$ cat config.mk
export PLATFORM = asap7
export DESIGN_NAME = gshare_predictor
export DESIGN_NICKNAME = d
export VERILOG_FILES = /design/src/rtl/gshare_predictor.sv
export SDC_FILE = /design/constraint.sdc
export NUM_CORES = 1
export LEC_CHECK = 0
export BUFFER_PORTS_ARGS = -buffer_cell BUFx2_ASAP7_75t_R
export CAP_MARGIN = 20
export CORE_MARGIN = 1
export CORE_UTILIZATION = 46
export CORNER = BC
export DETAILED_ROUTE_END_ITERATION = 16
export PLACE_DENSITY = 0.7
export SYNTH_ARGS = -nofsm -noshare
export SYNTH_HDL_FRONTEND = slang
export SYNTH_SLANG_ARGS = --single-unit
$ cat constraint.sdc
# times in ps, capacitances in fF
create_clock -name clk -period 190 [get_ports clk]
set_input_delay 9.5 -clock clk [delete_from_list [all_inputs] [get_ports clk]]
set_output_delay 9.5 -clock clk [all_outputs]
set_load 0.5 [all_outputs]
$ cat src/rtl/gshare_predictor.sv
// Gshare branch predictor: a PC/GHR-hashed table of N-bit saturating counters, 1-cycle predict, non-speculative GHR.
// Define GSHARE_PREDICTOR_STATS_EN to build the branch and misprediction statistics counters.
module gshare_predictor #(
  parameter int K         = 4,
  parameter int M         = 2,
  parameter int N         = 2,
  parameter int HASH_MODE = 1,
  parameter int CW        = 16
) (
  input  logic          clk,
  input  logic          reset,
  input  logic          pred_valid,
  input  logic [K-1:0]  pred_index,
  output logic          pred_out_valid,
  output logic          prediction,
  output logic [M-1:0]  pred_hist,
  input  logic          upd_valid,
  input  logic [K-1:0]  upd_index,
  input  logic [M-1:0]  upd_hist,
  input  logic          upd_taken,
  input  logic          upd_predicted,
  output logic          success,
  output logic [CW-1:0] branch_count,
  output logic [CW-1:0] mispredict_count
);

  localparam int AW    = (HASH_MODE != 0) ? K : K + M;
  localparam int DEPTH = 1 << AW;
  localparam logic [N-1:0] CTR_MAX  = '1;
  localparam logic [N-1:0] CTR_INIT = {1'b0, {(N-1){1'b1}}};

  logic [N-1:0]  pht [DEPTH];
  logic [M-1:0]  ghr;
  logic [M-1:0]  ghr_next;
  logic [AW-1:0] pred_addr;
  logic [AW-1:0] upd_addr;
  logic [N-1:0]  upd_ctr;
  logic [N-1:0]  upd_ctr_next;

  // Address hash: XOR folds the zero-extended history into the index, concatenation widens the table.
  if (HASH_MODE != 0) begin : g_xor
    logic [K-1:0] pred_hist_ext;
    logic [K-1:0] upd_hist_ext;
    always_comb begin
      pred_hist_ext         = '0;
      pred_hist_ext[M-1:0]  = ghr;
      upd_hist_ext          = '0;
      upd_hist_ext[M-1:0]   = upd_hist;
    end
    assign pred_addr = pred_index ^ pred_hist_ext;
    assign upd_addr  = upd_index ^ upd_hist_ext;
  end else begin : g_cat
    assign pred_addr = {pred_index, ghr};
    assign upd_addr  = {upd_index, upd_hist};
  end

  if (M == 1) begin : g_ghr1
    assign ghr_next = upd_taken;
  end else begin : g_ghrn
    assign ghr_next = {ghr[M-2:0], upd_taken};
  end

  // NOTE: every variable driven in always_comb gets a default first, so no path can infer a latch.
  always_comb begin
    upd_ctr      = pht[upd_addr];
    upd_ctr_next = upd_ctr;
    if (upd_taken) begin
      if (upd_ctr != CTR_MAX) upd_ctr_next = upd_ctr + N'(1);
    end else begin
      if (upd_ctr != '0) upd_ctr_next = upd_ctr - N'(1);
    end
  end

  // NOTE: the table is reset entry by entry because a freshly reset predictor must start weakly
  // not-taken; this is a register file, not a RAM macro. Non-blocking writes here also make a
  // same-cycle read see the pre-update counter.
  always_ff @(posedge clk) begin
    if (!reset) begin
      for (int i = 0; i < DEPTH; i++) pht[i] <= CTR_INIT;
    end else if (upd_valid) begin
      pht[upd_addr] <= upd_ctr_next;
    end
  end

  always_ff @(posedge clk) begin
    if (!reset) begin
      ghr            <= '0;
      pred_out_valid <= 1'b0;
      prediction     <= 1'b0;
      pred_hist      <= '0;
      success        <= 1'b0;
    end else begin
      pred_out_valid <= pred_valid;
      if (pred_valid) begin
        prediction <= pht[pred_addr][N-1];
        pred_hist  <= ghr;
      end
      if (upd_valid) begin
        ghr     <= ghr_next;
        success <= (upd_predicted == upd_taken);
      end
    end
  end

`ifdef GSHARE_PREDICTOR_STATS_EN
  always_ff @(posedge clk) begin
    if (!reset) begin
      branch_count     <= '0;
      mispredict_count <= '0;
    end else if (upd_valid) begin
      if (branch_count != '1) branch_count <= branch_count + CW'(1);
      if ((upd_predicted != upd_taken) && (mispredict_count != '1))
        mispredict_count <= mispredict_count + CW'(1);
    end
  end
`else
  assign branch_count     = '0;
  assign mispredict_count = '0;
`endif

endmodule
==> results.cfg, run 1 <==
[detailed_routing]
drc = 0
dr.pass1.iters = 3
ant_nets = 0
drt-total-wl_um = 672
drt_iter0_markers = 51
num_vias = 2678
wire_per_inst_um = 1.54
vias_per_cell = 6.14

[floorplan]
die_area_um2 = 116
io_pins = 53
rows = 32
dieWidth_um = 10.8
start_util_pct = 47.1
coreArea_um2 = 75.1
die-height_um = 10.8

[clock_tree]
cts_sinks = 39
numCtsBuffers = 5
cts_root_buf = BUFx2
clock_latency_ps = 40
cts_tree = done
clk_path_buf_depth = 2
clk_pin_slew_ps = 26
htree_levels = 2

[worst_setup_path]
path_buf_inv = 0
crit_arrival_ps = 230
max_stage_delay_ps = 44
cp-end-kind = register
path_max_fanout = 8
critical-path-top-delay-family = simple AND/OR/NAND/NOR gates
required_ps = 228
crit_type = reg2reg
crit_chain = XNOR2x2, NAND2x1, OA211x2, OR3x1, AND3x1, OR3x1, OA211x2
cp_slowest_cell = DFFHQNx1
critPathLaunchType = register

[global_routing]
grt_first_pass_wirelength_mm = 1.08
grt_max_degree = 40
grt_pass1_vias = 2427
grt_overflow = 0
grt_usage_pct = 7.35

[yosys]
synth-seq-cells = 39
synthTopCellsByArea = DFFHQNx1, BUFx2, AND3x1
synth-compound-area-share_pct = 18.4
synthFlopType = DFFHQNx1
async_reset_ff_share_pct = 0
avgSynthCellArea_um2 = 0.109
yosys-top-cells-count = INVx1, BUFx2, DFFHQNx1
yosys.area.top_type_share_pct = 32.1
netlist_area_um2 = 35.4
synthAdderAreaFrac_pct = 0.742
synth_xor_area_share_pct = 3.63
synth_comb_area_leader = simple AND/OR/NAND/NOR gates
synthesis.instances = 326
synthDistinctLibCells = 20
ys_seq_area_share_pct = 32.1
synth_most_common_cell = INVx1
yosysWarnings = 1
synth_simple_gate_area_share_pct = 27.2
yosysTopAreaCell = DFFHQNx1

[sta]
fin_crit_sh_pct = 101
rsz0062_at_grt = true
final-setup-viol-count = 1
hold_viol = 0
tightest_slew_ps = 83.6
layout_min_cycle_time_ps = 192
setup-tns-final_ps = -1.86
fin_ws_ps = -1.86
max_freq_mhz = 5210
finClkSkew_ps = 4.33
slew_viol_final = 0
slew_headroom_pct = 73.9

[placement]
finalWeightedCongestion = 0.541
dp_hpwl_um = 504
dpl_cell_area_um2 = 39.0
io_buffer_count = 20
dp_cells = 423

[layout]
layout-drive-gt1-share_pct = 38.2
final_area_um2 = 40.3
nNetsFinal = 388
antenna_cells = 0
fin_cells = 436
syn2layout_area_growth_pct = 13.8
fillers = 439

[pwr]
leakagePower_nw = 27.4
fin_total_pwr_mw = 0.686
powerDensity_nw_per_um2 = 17000
worst_ir_drop_vdd_mv = 4.76

[run_status]
status = finished, violations left
violations = negative setup slack

[run]
cap_violations = 0

[min_path]
min_path_type = in2reg
==> kinds of logic (layout without fill, tap and decap cells) <==
group,after synthesis,after routing
compound gates,60,60
flops,39,39
xor+xnor,8,9
fa+ha+maj,2,2
buf+inv,107,121
simple gates,109,109
other cells,1,32
==> tightest hold or removal path, stage by stage <==
cell and delay, ps:
BUFx2 10, BUFx2 17, OA211x2 23
==> cells in the final DEF (no fill, tap or decap), drive strengths merged <==
| master | count |
|---|---|
| BUF | 61 |
| INV | 60 |
| DFFHQN | 39 |
| AND3 | 34 |
| TIELO | 32 |
| NAND2 | 27 |
| OR3 | 25 |
| OA211 | 22 |
| AND2 | 18 |
| AO21 | 18 |
| OA21 | 16 |
| XNOR2 | 5 |
| XOR2 | 4 |
| OR4 | 4 |
| OA33 | 4 |
| MAJ | 2 |
| AND4 | 1 |
==> flip-flops by register name, indices dropped and copies added, names as in the netlist <==
register	flops
pred_out_valid	1
success	1
prediction	1
pred_hist	2
ghr	2
pht	32
==> layer usage <==
layer,vias up,GRT usage (%),routed length (um)
M1,1093,-,-
M6,0,0,0
M4,36,2.62,62
M2,1394,17.5,284
M7,-,0,0
M3,155,13.3,298
M5,0,2.68,27
==> per-stage QoR <==
stage,utilization (%),hold WS (ps),setup slack [ps]
floorplan,-,12.5,-16.2
global placement,51.9,33.8,-23.3
detailed placement,51.9,33.8,-25.3
CTS,53.5,1.00,-1.74
global route,53.6,6.50,-5.35
finish,53.6,7.34,-1.86
==> power by group <==
part           total, mW  switching (mW)  internal [mW]
Clock              0.186           0.102         0.0838
Combinational      0.176          0.0899         0.0861
Sequential         0.324         0.00453          0.320
==> timing repair <==
| item | in CTS | in global routing |
|---|---|---|
| setup buffers | 1 | 0 |
| endpoints found under the setup margin | 1 | 25 |
| hold buffers | 3 | 1 |
| hold endpoints to repair | 7 | 1 |
| gates resized for setup | 0 | 2 |
| pin swaps | 8 | 11 |
| cloned | 1 | 0 |
==> worst paths after layout <==
path                                   start            to  slack [ps]  cells after the start
worst min-delay path               upd_taken        ghr[0]           7                      3
worst max-delay path                  ghr[1]    prediction          -2                      7
worst min register to register  pred_hist[1]  pred_hist[1]          52                      2
worst max register to register        ghr[1]    prediction          -2                      7
==> final cells by class <==
cell class | instances | area [um^2] | share of cell area (%)
clock buffers | 7 | 0.714 | 1.77
multi-input cells | 180 | 17.9 | 44.4
tie cells | 32 | 1.40 | 3.47
inverters | 60 | 2.62 | 6.51
well taps | 64 | 1.87 | 4.63
flip-flops and latches | 39 | 11.4 | 28.2
repair buffers | 54 | 4.43 | 11.0
Note: power is estimated with default switching activity, not from simulation.
==> run 2, diff against run 1 <==
--- a/config.mk
+++ b/config.mk
@@ -11,6 +11,7 @@
 export CORE_UTILIZATION = 46
 export CORNER = BC
 export DETAILED_ROUTE_END_ITERATION = 16
+export MAX_ROUTING_LAYER = M5
 export PLACE_DENSITY = 0.7
 export SYNTH_ARGS = -nofsm -noshare
 export SYNTH_HDL_FRONTEND = slang
==> run 2 against run 1 <==
- the flow still finishes with violations (negative setup slack)
- non-clock buffer count down 1
- global-route usage grew 2.5 points
- routed wire length increased by 1.3%
- sequential power barely moved
- first-iteration DRC count up 63%
- critical endpoint unchanged
- critical path type unchanged
- utilization fell by 0.21 points
==> results.cfg, run 2 (synthesized netlist as in run 1, its figures left out) <==
[layout]
largest_register_ff_count = 32
reg_top3 = pht: 32 flops, ghr: 2 flops, pred_hist: 2 flops
layout-drive-gt1-share_pct = 38.2
nNetsFinal = 387
final_cell_mix = INVx1, DFFHQNx1, AND3x1, TIELOx1, BUFx2
fin_cells = 436
final_common_cell = INVx1
antenna_cells = 0
syn2layout_area_growth_pct = 13.4
largest_register = pht
fillers = 426

[global_routing]
grt_usage_pct = 9.80
grt_overflow = 0
grt_pass1_vias = 2528
grt_first_pass_wirelength_mm = 1.11
grt_max_degree = 40

[placement]
dp_hpwl_um = 515
finalWeightedCongestion = 0.547
dp_cells = 422
io_buffer_count = 20

[pwr]
worst_ir_drop_vdd_mv = 3.63
leakagePower_nw = 27.2
powerDensity_nw_per_um2 = 16400

[run]
cap_violations = 0

[clock_tree]
cts_tree = done
clk_pin_slew_ps = 29
clk_path_buf_depth = 2
numCtsBuffers = 5
htree_levels = 2
cts_root_buf = BUFx2
clock_latency_ps = 42
cts_sinks = 39

[sta]
max_freq_mhz = 5210
layout_min_cycle_time_ps = 192
tightest_slew_ps = 74.2
fin_ws_ps = -1.94
hold_viol = 0
slew_headroom_pct = 76.8
finClkSkew_ps = 5.54
hold_ws_ps = 6.13
slew_viol_final = 0
fin_crit_sh_pct = 101
rsz0062_at_grt = true
final-setup-viol-count = 1

[detailed_routing]
drt-total-wl_um = 681
num_vias = 2632
vias_per_cell = 6.04
drt_iter0_markers = 83
ant_nets = 0
dr.pass1.iters = 3
drc = 0
wire_per_inst_um = 1.56

[worst_setup_path]
path_max_fanout = 8
cp-end-kind = register
critPathLaunchType = register
required_ps = 229
crit_type = reg2reg
crit_arrival_ps = 231

[min_path]
min_path_type = in2reg

[floorplan]
io_pins = 53
die-height_um = 10.8
coreArea_um2 = 75.1
rows = 32
die_area_um2 = 116
start_util_pct = 47.1
dieWidth_um = 10.8

[run_status]
violations = negative setup slack
status = finished, violations left
## run 2: cell types whose count changed in the layout (fill, tap and decap cells not counted), sizes merged
cell	previous run	this run
BUF	61	59
INV	60	62
## run 2: final cells by class
class | instances | area, um^2 | area share, %
Tap cell | 64 | 1.87 | 4.65
Inverter | 60 | 2.62 | 6.54
Multi-Input combinational cell | 180 | 17.9 | 44.5
Timing Repair Buffer | 53 | 4.40 | 11.0
Tie cell | 32 | 1.40 | 3.49
Clock buffer | 6 | 0.437 | 1.09
Clock inverter | 2 | 0.146 | 0.363
Sequential cell | 39 | 11.4 | 28.3
## run 2: report_power, final
group          internal (mW)  switching (mW)  total [mW]
Combinational         0.0864          0.0902       0.177
Clock                 0.0482           0.109       0.157
Sequential             0.320         0.00454       0.325
Total                  0.455           0.203       0.658
## run 2: path summary, 6_finish.rpt
kind                   to  cells past startpoint  slack (ps)       start
max            prediction                      7          -2      ghr[1]
min          pred_hist[1]                      3           6  pred_valid
max reg2reg    prediction                      7          -2      ghr[1]
min reg2reg    prediction                      2          52  prediction
## run 2: critical path: stages, from the launching register on
cell	delay [ps]
DFFHQNx1	45
XNOR2x2	35
NAND2x1	8
OA211x2	25
OR3x1	21
AND3x1	12
OR3x1	19
OA211x2	25
## run 2: through the flow
step	setup WS [ps]	utilization [%]	power [mW]	setup TNS (ps)	cell area, um^2
2_1_floorplan	-16.2	-	0.495	-105	36.9
3_3_place_gp	-24.3	51.9	0.506	-717	39.0
3_5_place_dp	-25.2	51.9	0.507	-736	39.0
4_1_cts	-1.93	53.4	0.659	-1.93	40.1
5_1_grt	-6.75	53.4	0.678	-6.75	40.1
6_report	-1.94	53.4	0.658	-1.94	40.1
## run 2: per-layer routing
layer	vias up	wire length, um	global-route usage, %
M7	-	0	-
M4	35	57	2.80
M6	0	0	-
M3	136	312	14.4
M5	0	29	2.53
M1	1091	-	-
M2	1370	282	17.0
## run 2: timing repair
item | CTS | global route
gates resized for setup | 0 | 2
pin swaps | 15 | 5
setup buffers | 1 | 0
hold buffers | 4 | 0
endpoints found under the hold margin | 7 | 0
endpoints found under the setup margin | 1 | 25
cloned | 1 | 0
==> run 3, diff against run 2 <==
--- a/config.mk
+++ b/config.mk
@@ -7,6 +7,7 @@
 export LEC_CHECK = 0
 export BUFFER_PORTS_ARGS = -buffer_cell BUFx2_ASAP7_75t_R
 export CAP_MARGIN = 20
+export CORE_ASPECT_RATIO = 0.9
 export CORE_MARGIN = 1
 export CORE_UTILIZATION = 46
 export CORNER = BC
==> run 3 against run 2 <==
- the run now ends clean
- design area is 1.3% lower
- register-to-register slack better by 2 ps
- clock power is 10% lower
- count of clock-buffer cells in the layout stayed put
- global-route usage is 0.32 points lower
- utilization is 0.16 points lower
==> results.cfg, run 3 (synthesized netlist as in run 1, its figures left out) <==
[layout]
final_util_pct = 53.3
seq_area_um2 = 11.4
nNetsFinal = 384
largest_register_ff_count = 32
final_cell_mix = INVx1, DFFHQNx1, AND3x1, TIELOx1, BUFx2
syn2layout_area_growth_pct = 11.9
reg_top3 = pht: 32 flops, ghr: 2 flops, pred_hist: 2 flops
multiInputGateArea_um2 = 17.9
final_common_cell = INVx1
fillers = 443
largest_register = pht
antenna_cells = 0
layout-drive-gt1-share_pct = 37.3

[floorplan]
io_pins = 53
start_util_pct = 47.6
coreArea_um2 = 74.4
die_area_um2 = 116
dieWidth_um = 11.2
die-height_um = 10.3
rows = 30

[min_path]
hold_depth = 3
min_path_type = in2reg

[worst_setup_path]
crit_chain = XNOR2x2, NAND2x1, OA211x2, OR3x1, AND3x1, OR3x1, OA211x2
cp.depth = 7
critical-path-top-delay-family = simple AND/OR/NAND/NOR gates
ff2ff_path_depth = 7
cp-end-kind = register
path_buf_inv = 0
crit_arrival_ps = 228
crit_type = reg2reg
cp_slowest_cell = DFFHQNx1
path_max_fanout = 8
critPathLaunchType = register
required_ps = 229
max_stage_delay_ps = 44

[pwr]
worst_ir_drop_vdd_mv = 3.86
leakagePower_nw = 26.8
powerDensity_nw_per_um2 = 16200
fin_total_pwr_mw = 0.640

[sta]
final-setup-viol-count = 0
tightest_slew_ps = 71.2
layout_min_cycle_time_ps = 190
fin_ws_ps = 0.108
fin_crit_sh_pct = 99.9
slew_viol_final = 0
finClkSkew_ps = 3.38
rsz0062_at_grt = true
slew_headroom_pct = 77.8
max_freq_mhz = 5270
hold_viol = 0

[global_routing]
grt_usage_pct = 9.49
grt_overflow = 0
grt_pass1_vias = 2585
grt_max_degree = 40
grt_first_pass_wirelength_mm = 1.12

[placement]
dp_slack_ps = -24.3
dp_hpwl_um = 515
io_buffer_count = 20
finalWeightedCongestion = 0.540

[clock_tree]
clock_latency_ps = 39
cts_sinks = 39
numCtsBuffers = 5
htree_levels = 2
clk_path_buf_depth = 2
clk_pin_slew_ps = 25
cts_tree = done
cts_root_buf = BUFx2

[detailed_routing]
wire_per_inst_um = 1.58
dr.pass1.iters = 4
drc = 0
drt-total-wl_um = 673
ant_nets = 0
drt_iter0_markers = 61
num_vias = 2598
vias_per_cell = 6.08

[run_status]
status = complete, no violations

[run]
cap_violations = 0
run 3: changes by cell type in the layout (fill, tap and decap cells not counted):
cell	delta
BUFx2	-1
MAJx2	+1
MAJx3	-1
INVx3	-2
BUFx3	-2
run 3: power breakdown:
part	internal (mW)	switching (mW)	total (mW)	leakage, nW
clock	0.0425	0.0981	0.141	0.261
combinational	0.0852	0.0895	0.175	20.8
sequential	0.320	0.00450	0.324	5.76
total	0.448	0.192	0.640	26.8
run 3: final timing paths:
path / from / to / slack (ps)
worst max-delay path: ghr[1] / prediction / 0.1
worst min-delay path: pred_valid / pred_out_valid / 2
worst max register to register: ghr[1] / prediction / 0.1
worst min register to register: pred_hist[0] / pred_hist[0] / 52
run 3: per-layer routing:
| layer | part of all wire [%] | wire length, um | up-vias | global-route usage [%] |
|---|---|---|---|---|
| M1 | - | - | 1083 | - |
| M2 | 42 | 284 | 1362 | 17.0 |
| M3 | 47 | 316 | 118 | 14.2 |
| M4 | 7.4 | 50 | 35 | 2.19 |
| M5 | 3.0 | 20 | 0 | 2.13 |
| M6 | 0 | 0 | 0 | - |
| M7 | 0 | 0 | - | - |
run 3: area by class of cell:
| class | instances | share of cell area (%) |
|---|---|---|
| Sequential cell | 39 | 28.7 |
| Tap cell | 60 | 4.42 |
| Tie cell | 32 | 3.53 |
| Multi-Input combinational cell | 180 | 45.1 |
| Clock buffer | 6 | 1.10 |
| Inverter | 60 | 6.63 |
| Timing Repair Buffer | 50 | 10.5 |
run 3: stage by stage:
step / hold WS (ps) / std cells / area, um^2 / setup TNS [ps]
2_1_floorplan: 12.5 / 357 / 36.9 / -105
3_3_place_gp: 33.7 / 416 / 38.7 / -687
3_5_place_dp: 34.2 / 416 / 38.7 / -732
4_1_cts: 1.66 / 427 / 39.6 / -0.939
5_1_grt: 1.48 / 427 / 39.6 / -5.88
6_report: 2.07 / 427 / 39.6 / 0
run 3: repair_timing:
| action | in CTS | in global routing |
|---|---|---|
| setup buffers | 1 | 0 |
| setup endpoints to repair | 1 | 16 |
| gates resized for setup | 0 | 1 |
| pin swaps | 11 | 10 |
| hold buffers | 3 | 0 |
| gates cloned | 1 | 0 |
| hold endpoints to repair | 7 | 0 |
run 3: tightest hold or removal path, delay by kind of cell:
kind	cells	cell delay [ps]
AND/OR/NAND/NOR	1	17
buffers and inverters	2	28
